$ cat src/rtl/disk_dma_ctrl_pkg.sv
// Shared definitions for the disk DMA engine and the CPU I/O unit that drives it.
// Provides the controller state encoding, transfer-direction constants and the
// default disk/memory sizes used for range checking.
package disk_dma_ctrl_pkg;

  typedef enum logic [1:0] {
    StIdle,
    StRd,
    StWr,
    StDone
  } dma_state_e;

  localparam logic DIR_LOAD  = 1'b0;  // disk -> memory
  localparam logic DIR_STORE = 1'b1;  // memory -> disk

  localparam int unsigned DEFAULT_DISK_SIZE = 1024;
  localparam int unsigned DEFAULT_MEM_SIZE  = 1024;

endpackage

$ cat src/rtl/disk_dma_ctrl.sv
// Word-copy engine between the disk and main memory.
// One word moves every two cycles: an RD cycle presents the source address, and
// the following WR cycle writes the captured word to the destination.
// Ports:
//   clk_i, rst_i          clock, asynchronous active-high reset
//   start_i               one-cycle request, only honoured in IDLE
//   dir_i                 DIR_LOAD (disk->mem) or DIR_STORE (mem->disk)
//   disk_base_i, mem_base_i, length_i   transfer descriptor, latched at start
//   disk_*_o / disk_rdata_i   disk write enable, address, write data, read data
//   mem_*_o  / mem_rdata_i    memory write enable, address, write data, read data
//   busy_o                high while a request is in flight, including DONE
//   done_o, error_o       completion pulse; error marks a rejected range
//   count_o               words written in the current or last transfer
module disk_dma_ctrl
  import disk_dma_ctrl_pkg::*;
#(
  parameter int unsigned DISK_SIZE = DEFAULT_DISK_SIZE,
  parameter int unsigned MEM_SIZE  = DEFAULT_MEM_SIZE
) (
  input  logic        clk_i,
  input  logic        rst_i,
  input  logic        start_i,
  input  logic        dir_i,
  input  logic [31:0] disk_base_i,
  input  logic [31:0] mem_base_i,
  input  logic [31:0] length_i,
  output logic        disk_we_o,
  output logic [31:0] disk_addr_o,
  output logic [31:0] disk_wdata_o,
  input  logic [31:0] disk_rdata_i,
  output logic        mem_we_o,
  output logic [31:0] mem_addr_o,
  output logic [31:0] mem_wdata_o,
  input  logic [31:0] mem_rdata_i,
  output logic        busy_o,
  output logic        done_o,
  output logic        error_o,
  output logic [31:0] count_o
);

  dma_state_e  state_q, state_d;
  logic        dir_q, dir_d;
  logic [31:0] disk_base_q, disk_base_d;
  logic [31:0] mem_base_q, mem_base_d;
  logic [31:0] len_q, len_d;
  logic [31:0] count_q, count_d;
  logic        error_q, error_d;
  logic        disk_we_q, disk_we_d;
  logic        mem_we_q, mem_we_d;
  logic [31:0] disk_addr_q, disk_addr_d;
  logic [31:0] mem_addr_q, mem_addr_d;
  // The write-data registers double as the one-word transfer buffer.
  logic [31:0] disk_wdata_q, disk_wdata_d;
  logic [31:0] mem_wdata_q, mem_wdata_d;

  logic [32:0] disk_end, mem_end;
  logic        range_err;
  logic [31:0] next_cnt;

  // 33-bit sums so a base+length that wraps 32 bits is still out of range.
  always_comb begin
    disk_end  = {1'b0, disk_base_i} + {1'b0, length_i};
    mem_end   = {1'b0, mem_base_i} + {1'b0, length_i};
    range_err = (disk_end > 33'(DISK_SIZE)) || (mem_end > 33'(MEM_SIZE));
    next_cnt  = count_q + 32'd1;
  end

  // All outputs are registered: the next-state logic computes what the coming
  // cycle presents, so reset clears every output asynchronously.
  always_comb begin
    state_d      = state_q;
    dir_d        = dir_q;
    disk_base_d  = disk_base_q;
    mem_base_d   = mem_base_q;
    len_d        = len_q;
    count_d      = count_q;
    error_d      = error_q;
    disk_we_d    = 1'b0;
    mem_we_d     = 1'b0;
    disk_addr_d  = disk_addr_q;
    mem_addr_d   = mem_addr_q;
    disk_wdata_d = disk_wdata_q;
    mem_wdata_d  = mem_wdata_q;

    case (state_q)
      StIdle: begin
        if (start_i) begin
          dir_d       = dir_i;
          disk_base_d = disk_base_i;
          mem_base_d  = mem_base_i;
          len_d       = length_i;
          count_d     = '0;
          error_d     = 1'b0;
          if (range_err) begin
            state_d = StDone;
            error_d = 1'b1;
          end else if (length_i == '0) begin
            state_d = StDone;
          end else begin
            state_d = StRd;
            if (dir_i == DIR_LOAD) disk_addr_d = disk_base_i;
            else                   mem_addr_d  = mem_base_i;
          end
        end
      end
      StRd: begin
        state_d = StWr;
        if (dir_q == DIR_LOAD) begin
          mem_addr_d  = mem_base_q + count_q;
          mem_wdata_d = disk_rdata_i;
          mem_we_d    = 1'b1;
        end else begin
          disk_addr_d  = disk_base_q + count_q;
          disk_wdata_d = mem_rdata_i;
          disk_we_d    = 1'b1;
        end
      end
      StWr: begin
        count_d = next_cnt;
        if (next_cnt == len_q) begin
          state_d = StDone;
        end else begin
          state_d = StRd;
          if (dir_q == DIR_LOAD) disk_addr_d = disk_base_q + next_cnt;
          else                   mem_addr_d  = mem_base_q + next_cnt;
        end
      end
      StDone: state_d = StIdle;
      default: state_d = StIdle;
    endcase
  end

  always_ff @(posedge clk_i or posedge rst_i) begin
    if (rst_i) begin
      state_q      <= StIdle;
      dir_q        <= DIR_LOAD;
      disk_base_q  <= '0;
      mem_base_q   <= '0;
      len_q        <= '0;
      count_q      <= '0;
      error_q      <= 1'b0;
      disk_we_q    <= 1'b0;
      mem_we_q     <= 1'b0;
      disk_addr_q  <= '0;
      mem_addr_q   <= '0;
      disk_wdata_q <= '0;
      mem_wdata_q  <= '0;
    end else begin
      state_q      <= state_d;
      dir_q        <= dir_d;
      disk_base_q  <= disk_base_d;
      mem_base_q   <= mem_base_d;
      len_q        <= len_d;
      count_q      <= count_d;
      error_q      <= error_d;
      disk_we_q    <= disk_we_d;
      mem_we_q     <= mem_we_d;
      disk_addr_q  <= disk_addr_d;
      mem_addr_q   <= mem_addr_d;
      disk_wdata_q <= disk_wdata_d;
      mem_wdata_q  <= mem_wdata_d;
    end
  end

  assign disk_we_o    = disk_we_q;
  assign mem_we_o     = mem_we_q;
  assign disk_addr_o  = disk_addr_q;
  assign mem_addr_o   = mem_addr_q;
  assign disk_wdata_o = disk_wdata_q;
  assign mem_wdata_o  = mem_wdata_q;
  assign busy_o       = (state_q != StIdle);
  assign done_o       = (state_q == StDone);
  assign error_o      = (state_q == StDone) && error_q;
  assign count_o      = count_q;

endmodule
$ cat config.mk
export PLATFORM = asap7
export DESIGN_NAME = disk_dma_ctrl
export DESIGN_NICKNAME = d
export VERILOG_FILES = /design/src/rtl/disk_dma_ctrl_pkg.sv /design/src/rtl/disk_dma_ctrl.sv
export SDC_FILE = /design/constraint.sdc
export NUM_CORES = 1
export LEC_CHECK = 0
export ABC_AREA = 1
export BUFFER_PORTS_ARGS = -buffer_cell BUFx2_ASAP7_75t_R
export CORE_ASPECT_RATIO = 0.75
export CORE_MARGIN = 1.2
export CORE_UTILIZATION = 66
export CORNER = BC
export DETAILED_ROUTE_END_ITERATION = 6
export MAX_ROUTING_LAYER = M5
export PLACE_DENSITY = 0.95
export SETUP_SLACK_MARGIN = 5.0
export SLEW_MARGIN = 20
export SYNTH_ARGS = -nofsm -noshare
export SYNTH_HDL_FRONTEND = slang
export SYNTH_SLANG_ARGS = --single-unit
$ cat constraint.sdc
# times in ps, capacitances in fF
create_clock -name clk_i -period 953 [get_ports clk_i]
set_input_delay 142.95 -clock clk_i [delete_from_list [all_inputs] [get_ports clk_i]]
set_output_delay 142.95 -clock clk_i [all_outputs]
set_load 3 [all_outputs]
== Word-level counts from Yosys, hierarchy flattened ==
Cells that the tools add are included.
Widths: inputs -> output; s select.

* Bits in registers: 262
* Latch bits: 0
* RAM bits: 0
* Memory bits (read-only): 0
* Input port bits: 164
* Output and inout port bits: 165
* Word-level logic and storage cells: 78
* Memories: 0

* Add/sub/neg operators: 7
* $mul: 0
* Divide/modulo/power cells: 0
* Order comparisons: 2
* Equality and inequality tests: 14
* Shift-type cells: 0
* Muxes and demuxes: 28
* Bitwise gates (word level): 1
* Reductions and logical operators: 13

{| class="wikitable"
|+ Operator list
! operator !! number
|-
| $mux 32 || 15
|-
| $pmux 32 s3 || 2
|-
| $add 32x32->32 || 4
|-
| $add 32x32->33 || 2
|-
| $gt 33x11->1 const B || 2
|-
| $pmux 32 s2 || 1
|-
| $add 32x1->32 const B || 1
|-
| $eq 32x32->1 || 1
|-
| $logic_not 32->1 || 1
|-
| $ne 2x2->1 const B || 10
|-
| $reduce_and 8->1 || 2
|-
| $mux 2 || 4
|-
| $pmux 2 s4 || 1
|-
| $reduce_and 2->1 || 4
|-
| $mux 1 || 5
|-
| $eq 2x2->1 const B || 2
|-
| $reduce_bool 2->1 || 2
|-
| $reduce_bool 3->1 || 1
|-
| $eq 2x1->1 const B || 1
|-
| $logic_not 2->1 || 1
|-
| $logic_and 1x1->1 || 1
|-
| $logic_or 1x1->1 || 1
|-
| $not 1->1 || 1
|}

== Longest topological paths before layout ==
Gate-level depths: netlist (run 1).

* Depth after elaboration: 6
* Gate-level depth with buffers: 24
* Depth with buffers taken out: 21

== Worst setup path before layout (run 1) ==
Ideal clock, no wire load.

* Path kind: in2reg
* From: input length_i[8]
* To: register disk_addr_q[0] (netlist: disk_addr_o[0])
* Setup time: 15.0 ps
* Arrival time: 481.1 ps
* Data required time: 938.0 ps
* Path slack: 456.9 ps
* Cell stages on the path: 18
* Path buffers: 3
* Path through: BUFx2 -> XOR2x2 -> NAND2x1 -> NOR2x1 -> INVx1 -> NOR2x1 -> NAND2x1 -> NAND2x1 -> XOR2x2 -> AND4x1 -> NAND2x1 -> NOR3x1 -> AOI21x1 -> OAI21x1 -> BUFx2 -> BUFx2 -> NAND3x1 -> NAND2x2

* Longest elaborated chain between the ends: 5
* Elaborated cells between the ends (all ways): 9
* Those cells by class: 2 x add/sub; 2 x order compare; 2 x eq/ne; 3 x reduce/logical

{| class="wikitable"
|+ RTL lines
! element !! RTL line !! text
|-
| from (decl) || disk_dma_ctrl.sv:26 || <nowiki>input logic [31:0] length_i,</nowiki>
|-
| $add 32x32->33, on equally long branches || disk_dma_ctrl.sv:62, disk_dma_ctrl.sv:63 ||
|-
| $gt 33x11->1 || disk_dma_ctrl.sv:64 || <nowiki>range_err = (disk_end > 33'(DISK_SIZE)) || (mem_end > 33'(MEM_SIZE));</nowiki>
|-
| $logic_or 1x1->1 || disk_dma_ctrl.sv:64 ||
|-
| $ne 2x2->1 (no line) || - ||
|-
| $reduce_and 8->1 (no line) (*) || - ||
|-
| to (signal assigned) || disk_dma_ctrl.sv:158 || <nowiki>disk_addr_q <= disk_addr_d;</nowiki>
|-
| to (decl) || disk_dma_ctrl.sv:50 || <nowiki>logic [31:0] disk_addr_q, disk_addr_d;</nowiki>
|}

Mark *: on every way between the ends. The rest lies on a longest branch, timed or not.
A chain may end at the register's enable or synchronous reset.

== Worst setup path in the final report (run 1) ==
* From: register state_q[0]
* To: register disk_addr_q[3] (netlist: disk_addr_o[3])

* Longest elaborated chain between the ends: 3
* Elaborated cells between the ends (all ways): 13
* Those cells by class: 9 x eq/ne; 1 x mux; 3 x reduce/logical

{| class="wikitable"
|+ RTL lines
! element !! RTL line !! text
|-
| from (decl) || disk_dma_ctrl.sv:41 || <nowiki>dma_state_e state_q, state_d;</nowiki>
|-
| from (signal assigned) || disk_dma_ctrl.sv:135 || <nowiki>state_q <= StIdle;</nowiki>
|-
| from (signal assigned) || disk_dma_ctrl.sv:149 || <nowiki>state_q <= state_d;</nowiki>
|-
| $eq 2x2->1 (tied with other cells) || disk_dma_ctrl.sv:85 || <nowiki>case (state_q)</nowiki>
|-
| $ne 2x2->1 (no line) or $reduce_bool 3->1 (tied branches) || - ||
|-
| $reduce_and 8->1 (no line) || - ||
|}

Several ways; a longest one is shown, not always the timed one.

==> results of run 1 <==
==> worst reg2reg max path: cells and delay by family (launching register included) <==
| family | cells | stage delay, ps |
|---|---|---|
| AND/OR/NAND/NOR | 5 | 315 |
| buffers and inverters | 3 | 195 |
| flip-flops | 1 | 110 |
| AO/OA/AOI/OAI | 1 | 43 |
==> cells by family after synthesis <==
family / count (synthesis)
simple gates: 1417
other cells: 1
compound gates: 932
fa+ha+maj: 12
flops: 262
xor+xnor: 293
buf+inv: 687
==> state kept, by name, summed over array words and instances, names as in the netlist, 2 cells and up <==
signal        cells
count_o          32
disk_addr_o      32
disk_base_q      32
disk_wdata_o     32
len_q            32
mem_addr_o       32
mem_base_q       32
mem_wdata_o      32
state_q           2
==> routing by layer <==
layer / vias up / wire [um]
M5: 0 / 448
M1: 12000 / -
M7: - / 0
M2: 17200 / 3200
M6: 0 / 0
M3: 2803 / 5020
M4: 343 / 1960
==> where the power goes <==
group	internal, mW	switching (mW)
sequential	0.648	0.153
clock	0.180	0.162
combinational	0.810	1.26
==> metrics by stage <==
stage	hold WS [ps]	power (mW)
final	44.8	3.21
after global routing	47.0	3.30
after CTS	45.4	3.19
after detailed placement	45.1	2.85
after global placement	44.7	2.82
after floorplan	45.4	2.58
==> cell usage in the layout (no fill, tap or decap), types with 3 or more instances in the layout <==
cell type,Yosys,routed
OR5x1,3,3
INVx3,0,3
OR4x1,12,12
NOR2x2,7,8
NAND3x1,91,91
XOR2x2,213,213
OR3x1,3,3
AND2x2,77,77
AO32x1,24,24
NOR2x1,557,556
AO22x1,3,3
BUFx16f,0,14
OR2x2,7,7
FAx1,4,4
OAI21x1,303,303
AO21x1,238,238
DFFASRHQNx1,262,262
AND4x1,4,4
BUFx2,162,329
NOR3x1,26,26
AOI21x1,336,336
NAND2x1,493,493
INVx1,513,512
BUFx8,0,5
XNOR2x2,79,79
AND3x1,74,73
TIEHIx1,1,262
BUFx3,6,10
MAJx2,8,8
NAND2x2,63,63
OA21x2,23,23
==> area by class of cell <==
class,instances,share of cell area
Multi-Input combinational cell,2654,0.626
Timing Repair Buffer,340,0.0546
Clock buffer,22,0.0129
Sequential cell,262,0.216
Tap cell,201,0.0128
Clock inverter,6,0.00283
Tie cell,262,0.0250
Inverter,515,0.0492
==> path summary, 6_finish.rpt <==
| kind | end | startpoint | cells after the start |
|---|---|---|---|
| max in group asynchronous | disk_base_q[26] | rst_i | 4 |
| min | mem_addr_o[23] | mem_addr_o[23] | 3 |
| max | disk_addr_o[3] | state_q[0] | 9 |
| min reg2reg | mem_addr_o[23] | mem_addr_o[23] | 3 |
| min in group asynchronous | disk_addr_o[9] | rst_i | 2 |
| max reg2reg | disk_addr_o[3] | state_q[0] | 9 |
==> impl_metrics.csv, run 1 <==
group,metric,value,unit
status,outcome,"completed",
grt,grt_util_m3,0.325,
worst_setup_path,path_delay_family,"simple AND/OR/NAND/NOR gates",
clocking,htreeDepth,1,
place,dpl_worst_slack,305,ps
detailed_routing,drt_first_iter_violations,685,
detailed_routing,routedWlPerCell,2.49,um
clocking,clockBufferDepth,3,
sta,fin_crit,680,ps
worst_setup_path,critical_path_buf_inv_count,3,
yosys,yosysWarnings,1,
final_layout,multi_input_area,288,um^2
detailed_routing,drt_pass1_iterations,6,
worst_setup_path,timing.critical_path.mode_cell,"NAND2x2",
sta,finalHoldViolCount,0,
grt,m4_usage,0.0588,
yosys,synth_largest_area_cell,"DFFASRHQNx1",
yosys,synth_commonest_cells,"NOR2x1, INVx1, NAND2x1, AOI21x1, OAI21x1",
yosys,asyncSetResetFlopFracSynth,1.00,
yosys,synth_area,423,um^2
place,placed_cells,4234,
yosys,synth.top_cells.by_area,"DFFASRHQNx1, NOR2x1, NAND2x1",
detailed_routing,ant_nets,0,
worst_setup_path,rrSetupSlack,273,ps
detailed_routing,drc,0,
sta,worst_pin_slew,225,ps
sta,final.setup.worst_slack,273,ps
place,hpwl,8970,um
clocking,cts_root_buf,"BUFx8",
floorplanning,initial_core_util,0.671,
grt,use_m2,0.378,
clocking,cts_setup_buffers,0,
place,place_congestion,0.714,
final_layout,nets,4219,
power,p_leak,260,nW
clocking,ctsHoldBuffers,0,
final_layout,drive_gt1_frac,0.209,
yosys,synthCells,3604,
yosys,synth-seq-cells,262,
sta,setup_viol_count_final,0,
grt,grt_max_degree,86,
clocking,cts_sinks,262,
grt,grt_use_total,0.213,
final_layout,num-fill-cells,2919,
min_path,hp-class,"reg2reg",
yosys,ys.flop_type,"DFFASRHQNx1",
grt,grt-busiest-layer,"M2",
clocking,clock_latency,69,ps
worst_setup_path,path_class,"reg2reg",
run,maxCapViolations,0,
yosys,seq_area_frac_synth,0.235,
yosys,synth-compound-area-share,0.241,
place,place_area,452,um^2
detailed_routing,routed_wl,10600,um
clocking,cts_resized,0,
floorplanning,die_w,31.6,um
worst_setup_path,crit_path_top_delay_cell,"NAND2x2",
place,port_buffers,328,
worst_setup_path,path_cells,"INVx1 -> NOR2x1 -> INVx1 -> BUFx3 -> OAI21x1 -> NOR2x2 -> NAND2x2 -> NAND2x2 -> NAND2x2",
yosys,synthSimpleGateAreaFrac,0.324,
final_layout,layout.cells.non_filler,4262,
floorplanning,io_pins,329,
grt,grt_overflow,0,
detailed_routing,vias,32300,
yosys,synth_xor_area_frac,0.111,
yosys,synth_comb_area_leader,"simple AND/OR/NAND/NOR gates",
sta,tns,0,ps
worst_setup_path,critPathMaxFanout,29,
sta,rsz0062_at_grt,"no",
clocking,path_clk_slew,14,ps
power,power.density,6990,nW/um^2
sta,min_period_over_period,0.713,
final_layout,synthToLayoutAreaGrowth,8.63,%
worst_setup_path,cpPeakStageDelay,111,ps
final_layout,diodes,0,
final_layout,post-route-util,0.729,
yosys,ys_types,36,
yosys,synth-adder-area-share,0.00442,
detailed_routing,vias_per_cell,7.58,
clocking,cts_tree,"built",
clocking,cts-buffers-inserted,16,
worst_setup_path,worstPathRequired,1002,ps
yosys,syn_avg_cell_area,0.117,um^2
final_layout,regArea,99.3,um^2
floorplanning,coreArea,630,um^2
power,ir_worst_vdd,4.04,mV
floorplanning,die_y,24.3,um
yosys,yosysMostFrequentCell,"NOR2x1",
sta,fin_skew,9.10,ps
floorplanning,rows,80,
grt,grt_first_pass_wirelength,16000,um
final_layout,fin_area,459,um^2
worst_setup_path,start_kind,"flip-flop",
worst_setup_path,crit_path_end_kind,"flip-flop",
sta,slew_viol_final,0,
floorplanning,die_area,769,um^2
yosys,synth_top_area_frac,0.235,
grt,first_global_vias,29000,
sta,max-slew-margin-rel,0.297,
worst_setup_path,arrival,729,ps
sta,fmax,1.47,GHz
Power figures use the tool's default switching activity.
==> run 2: changes to the inputs <==
--- a/config.mk
+++ b/config.mk
@@ -5,15 +5,15 @@
 export SDC_FILE = /design/constraint.sdc
 export NUM_CORES = 1
 export LEC_CHECK = 0
-export ABC_AREA = 1
+export ABC_AREA = 0
 export BUFFER_PORTS_ARGS = -buffer_cell BUFx2_ASAP7_75t_R
 export CORE_ASPECT_RATIO = 0.75
 export CORE_MARGIN = 1.2
-export CORE_UTILIZATION = 66
+export CORE_UTILIZATION = 60
 export CORNER = BC
 export DETAILED_ROUTE_END_ITERATION = 6
 export MAX_ROUTING_LAYER = M5
-export PLACE_DENSITY = 0.95
+export PLACE_DENSITY = 0.94
 export SETUP_SLACK_MARGIN = 5.0
 export SLEW_MARGIN = 20
 export SYNTH_ARGS = -nofsm -noshare
==> constraint.sdc (replaced) <==
# times in ps, capacitances in fF
create_clock -name clk_i -period 640 [get_ports clk_i]
set_input_delay 96 -clock clk_i [delete_from_list [all_inputs] [get_ports clk_i]]
set_output_delay 96 -clock clk_i [all_outputs]
set_load 3 [all_outputs]
==> impl_metrics.csv, run 2 <==
group,metric,value,unit
detailed_routing,ant_nets,0,
worst_setup_path,start_kind,"flip-flop",
detailed_routing,routedWlPerCell,2.74,um
yosys,yosysWarnings,1,
worst_setup_path,worstPathRequired,688,ps
sta,slew_viol_final,0,
yosys,syn_avg_cell_area,0.130,um^2
clocking,path_clk_slew,17,ps
yosys,synth_largest_area_cell,"DFFASRHQNx1",
clocking,cts_sinks,262,
clocking,clockBufferDepth,3,
sta,fin_crit,565,ps
yosys,synthSimpleGateAreaFrac,0.223,
yosys,asyncSetResetFlopFracSynth,1.00,
final_layout,layout.cells.most_common_list,"BUFx2, OA21x2, DFFASRHQNx1, TIEHIx1, INVx1",
yosys,ys.flop_type,"DFFASRHQNx1",
sta,setup_viol_count_final,0,
detailed_routing,drc,0,
yosys,synth_xor_area_frac,0.135,
sta,min_period_over_period,0.883,
min_path,hp-class,"reg2reg",
sta,tns,0,ps
yosys,synth_commonest_cells,"OA21x2, DFFASRHQNx1, INVx1, AO21x1, NAND2x1",
sta,rsz0062_at_grt,"no",
floorplanning,rows,75,
place,port_buffers,328,
detailed_routing,vias,27300,
power,p_leak,231,nW
sta,max-slew-margin-rel,0.287,
final_layout,nets,3254,
power,power.density,12700,nW/um^2
grt,grt_overflow,0,
final_layout,drive_gt1_frac,0.452,
clocking,cts_setup_buffers,0,
worst_setup_path,r2r_cells,14,
grt,grt_max_degree,87,
detailed_routing,drt_pass1_iterations,4,
floorplanning,die_w,29.9,um
worst_setup_path,rrSetupSlack,75,ps
final_layout,diodes,0,
floorplanning,io_pins,329,
worst_setup_path,arrival,613,ps
yosys,synth-adder-area-share,0.0301,
sta,finalHoldViolCount,0,
worst_setup_path,crit_path_end_kind,"flip-flop",
place,place_congestion,0.792,
worst_setup_path,critPathMaxFanout,22,
yosys,synth-seq-cells,262,
place,hpwl,7200,um
yosys,ys_types,49,
detailed_routing,vias_per_cell,8.33,
clocking,cts_resized,0,
clocking,cts_tree,"built",
yosys,synth_top_area_frac,0.291,
floorplanning,initial_core_util,0.613,
status,outcome,"completed",
grt,grt_use_total,0.194,
floorplanning,die_area,690,um^2
yosys,synth_comb_area_leader,"compound AO/OA/AOI/OAI gates",
final_layout,final_common_cell,"BUFx2",
detailed_routing,routed_wl,8980,um
floorplanning,coreArea,557,um^2
yosys,synth-compound-area-share,0.254,
yosys,synth.top_cells.by_area,"DFFASRHQNx1, OA21x2, XNOR2x2",
sta,worst_pin_slew,228,ps
clocking,clock_latency,69,ps
yosys,yosysMostFrequentCell,"OA21x2",
floorplanning,die_y,23.1,um
yosys,synth_area,341,um^2
sta,fin_skew,9.31,ps
run,maxCapViolations,0,
clocking,cts_root_buf,"BUFx8",
clocking,cts-buffers-inserted,16,
power,ir_worst_vdd,5.89,mV
yosys,synthCells,2620,
clocking,htreeDepth,1,
final_layout,synthToLayoutAreaGrowth,10.9,%
power,power,4.82,mW
grt,grt_first_pass_wirelength,13300,um
clocking,ctsHoldBuffers,0,
sta,fmax,1.77,GHz
worst_setup_path,path_class,"reg2reg",
yosys,seq_area_frac_synth,0.291,
grt,first_global_vias,24100,
detailed_routing,drt_first_iter_violations,860,
min_path,min_path_cells,1,
-- run 2: critical path, stage by stage, from the launching register on --
cell and delay [ps]:
DFFASRHQNx1 71, OR4x1 56, OR4x1 37, OR3x2 35
OR4x1 55, OR4x2 48, OR2x6 24, AND3x1 13
OR5x1 34, OR4x1 29, OAI22x1 19, AO21x2 39
BUFx3 32, OR2x2 23, OA21x2 15
-- run 2: path summary, 6_finish.rpt --
kind | from | end
worst max-delay path | count_o[6] | disk_addr_o[6]
worst min-delay path | disk_addr_o[30] | disk_addr_o[30]
worst max register to register | count_o[6] | disk_addr_o[6]
worst min register to register | disk_addr_o[30] | disk_addr_o[30]
max in group asynchronous | rst_i | mem_base_q[2]
min in group asynchronous | rst_i | mem_base_q[6]
-- run 2: through the flow --
step	hold slack, ps	area [um^2]	utilization	setup slack [ps]	cells
2_1_floorplan	36.9	353	-	45.0	2881
3_3_place_gp	38.7	372	0.668	84.7	3255
3_5_place_dp	38.7	372	0.668	79.0	3255
4_1_cts	38.9	378	0.679	91.5	3282
5_1_grt	39.9	378	0.680	75.6	3283
6_report	38.9	378	0.680	74.7	3283
-- run 2: where the power goes --
part / switching [mW] / internal [mW] / leakage [nW] / total, mW
Sequential: 0.240 / 1.04 / 31.4 / 1.28
Clock: 0.225 / 0.262 / 6.15 / 0.487
Combinational: 1.50 / 1.56 / 193 / 3.06
Total: 1.96 / 2.86 / 231 / 4.82
-- run 2: area by class of cell --
cell class | count | area (um^2)
tie cells | 262 | 11.5
fillers | 2584 | 178
multi-input cells | 1963 | 220
repair buffers | 346 | 26.0
flip-flops and latches | 262 | 99.3
clock buffers | 22 | 5.90
well taps | 188 | 5.48
clock inverters | 5 | 0.437
inverters | 235 | 10.4
-- run 2: metal layers --
| metal | part of all wire | track usage | routed length [um] |
|---|---|---|---|
| M3 | 0.44 | 0.280 | 3970 |
| M2 | 0.32 | 0.359 | 2830 |
| M5 | 0.050 | 0.0417 | 452 |
| M6 | 0 | - | 0 |
| M4 | 0.19 | 0.0537 | 1730 |
| M7 | 0 | - | 0 |
-- run 2: logic make-up (layout without fill, tap and decap cells) --
kind of cell               after synthesis  in the layout
other                                    1            262
AOI/OAI and AO/OA                      775            775
adders and majority gates               76             76
and+or+nand+nor                        824            824
DFF                                    262            262
buffers and inverters                  394            608
xor gates and xnor gates               288            288
==> run 3: changes to the inputs <==
==> constraint.sdc (replaced) <==
# times in ps, capacitances in fF
create_clock -name clk_i -period 640 [get_ports clk_i]
set_input_delay 64 -clock clk_i [delete_from_list [all_inputs] [get_ports clk_i]]
set_output_delay 64 -clock clk_i [all_outputs]
set_load 3 [all_outputs]
==> impl_metrics.csv, run 3 (synthesis results as in run 2) <==
group,metric,value,unit
sta,max-slew-margin-rel,0.254,
sta,finalHoldViolCount,0,
sta,fmax,1.71,GHz
floorplanning,initial_core_util,0.613,
worst_setup_path,crit_path_top_delay_cell,"DFFASRHQNx1",
place,place_congestion,0.778,
detailed_routing,vias_per_cell,8.30,
final_layout,synthToLayoutAreaGrowth,11.2,%
final_layout,drive_gt1_frac,0.452,
detailed_routing,routedWlPerCell,2.68,um
grt,m4_usage,0.0527,
final_layout,regArea,99.3,um^2
worst_setup_path,start_kind,"flip-flop",
grt,use_m2,0.359,
worst_setup_path,path_class,"reg2reg",
sta,min_period_over_period,0.914,
sta,slew_viol_final,0,
detailed_routing,vias,27200,
detailed_routing,drt_first_iter_violations,911,
power,power.density,12700,nW/um^2
power,p_leak,232,nW
clocking,clockBufferDepth,3,
place,hpwl,6990,um
clocking,clock_latency,68,ps
final_layout,multi_input_area,220,um^2
clocking,cts_sinks,262,
power,ir_worst_vdd,7.77,mV
detailed_routing,ant_nets,0,
sta,setup_viol_count_final,0,
clocking,cts_root_buf,"BUFx8",
sta,fin_skew,8.44,ps
grt,grt-busiest-layer,"M2",
grt,grt_first_pass_wirelength,13100,um
worst_setup_path,critPathMaxFanout,22,
worst_setup_path,path_delay_family,"simple AND/OR/NAND/NOR gates",
detailed_routing,drc,0,
grt,grt_util_m3,0.274,
floorplanning,die_y,23.1,um
final_layout,num-fill-cells,2620,
clocking,cts_setup_buffers,0,
run,maxCapViolations,0,
final_layout,final_common_cell,"BUFx2",
worst_setup_path,worstPathRequired,689,ps
grt,grt_overflow,0,
grt,first_global_vias,24000,
grt,grt_use_total,0.191,
detailed_routing,drt_pass1_iterations,4,
min_path,hp-class,"in2async",
final_layout,nets,3254,
worst_setup_path,cpPeakStageDelay,73,ps
final_layout,layout.cells.most_common_list,"BUFx2, OA21x2, DFFASRHQNx1, TIEHIx1, INVx1",
clocking,cts-buffers-inserted,16,
worst_setup_path,critical_path_buf_inv_count,1,
floorplanning,io_pins,329,
clocking,path_clk_slew,16,ps
clocking,htreeDepth,1,
floorplanning,coreArea,557,um^2
worst_setup_path,timing.critical_path.mode_cell,"OR4x1",
worst_setup_path,crit_path_end_kind,"flip-flop",
clocking,cts_tree,"built",
worst_setup_path,path_cells,"OR5x1 -> OR4x1 -> OR3x2 -> OR4x1 -> OR4x2 -> OR2x6 -> AND3x1 -> OR5x1 -> OR4x1 -> OAI22x1 -> AO21x2 -> BUFx3 -> OR2x2 -> OA21x2",
floorplanning,die_w,29.9,um
sta,tns,0,ps
final_layout,diodes,0,
sta,rsz0062_at_grt,"no",
sta,worst_pin_slew,239,ps
final_layout,post-route-util,0.682,
clocking,cts_resized,0,
place,port_buffers,328,
detailed_routing,routed_wl,8800,um
sta,fin_crit,585,ps
grt,grt_max_degree,126,
floorplanning,rows,75,
floorplanning,die_area,690,um^2
status,outcome,"completed",
worst_setup_path,arrival,634,ps
sta,holdWs,9.14,ps
run 3: cell types whose count changed in the layout (fill, tap and decap cells not counted):
cell and delta:
BUFx3 -4, INVx3 -1, BUFx16f +2, BUFx2 +1, BUFx6f +1, INVx4 -2
BUFx12 +1, BUFx8 +3
run 3: timing repair:
| item | 4_1_cts | 5_1_grt |
|---|---|---|
| setup endpoints to repair | 0 | 0 |
| hold buffers | 0 | 1 |
| endpoints found under the hold margin | 0 | 2 |
run 3: metrics by stage:
step,power (mW),setup WS (ps),cells,cell area (um^2)
after floorplan,3.87,77.0,2881,353
after global placement,4.24,85.0,3252,372
after detailed placement,4.29,73.6,3252,372
after CTS,4.80,67.7,3280,378
after global routing,4.96,50.5,3284,379
final,4.83,55.3,3284,379
run 3: layout make-up:
class | instances | area share
inverters | 235 | 0.0273
repair buffers | 346 | 0.0699
clock inverters | 2 | 0.000499
multi-input cells | 1963 | 0.578
clock buffers | 26 | 0.0176
flip-flops and latches | 262 | 0.262
tie cells | 262 | 0.0302
well taps | 188 | 0.0144
run 3: worst register-to-register path, stage by stage, from the launching register on:
cell and delay [ps]:
DFFASRHQNx1 73, OR5x1 74, OR4x1 46, OR3x2 34
OR4x1 53, OR4x2 49, OR2x6 25, AND3x1 13
OR5x1 31, OR4x1 28, OAI22x1 17, AO21x2 39
BUFx3 36, OR2x2 34, OA21x2 15
run 3: per-layer routing:
metal,share of wire,wire [um]
M2,0.32,2780
M3,0.44,3910
M4,0.19,1700
M5,0.047,414
M6,0,0
M7,0,0
run 3: report_power, final:
group,switching (mW),internal (mW)
Sequential,0.240,1.04
Clock,0.222,0.291
Combinational,1.48,1.56
run 3: path summary, 6_finish.rpt:
kind	start	endpoint	slack [ps]	cells after the start
max in group asynchronous	rst_i	disk_base_q[27]	437	7
setup reg to reg	count_o[3]	disk_addr_o[3]	55	14
setup / recovery	count_o[3]	disk_addr_o[3]	55	14
hold / removal	rst_i	mem_wdata_o[0]	9	3
hold reg to reg	disk_addr_o[30]	disk_addr_o[30]	39	1
min in group clk_i	disk_base_i[30]	disk_base_q[30]	16	2
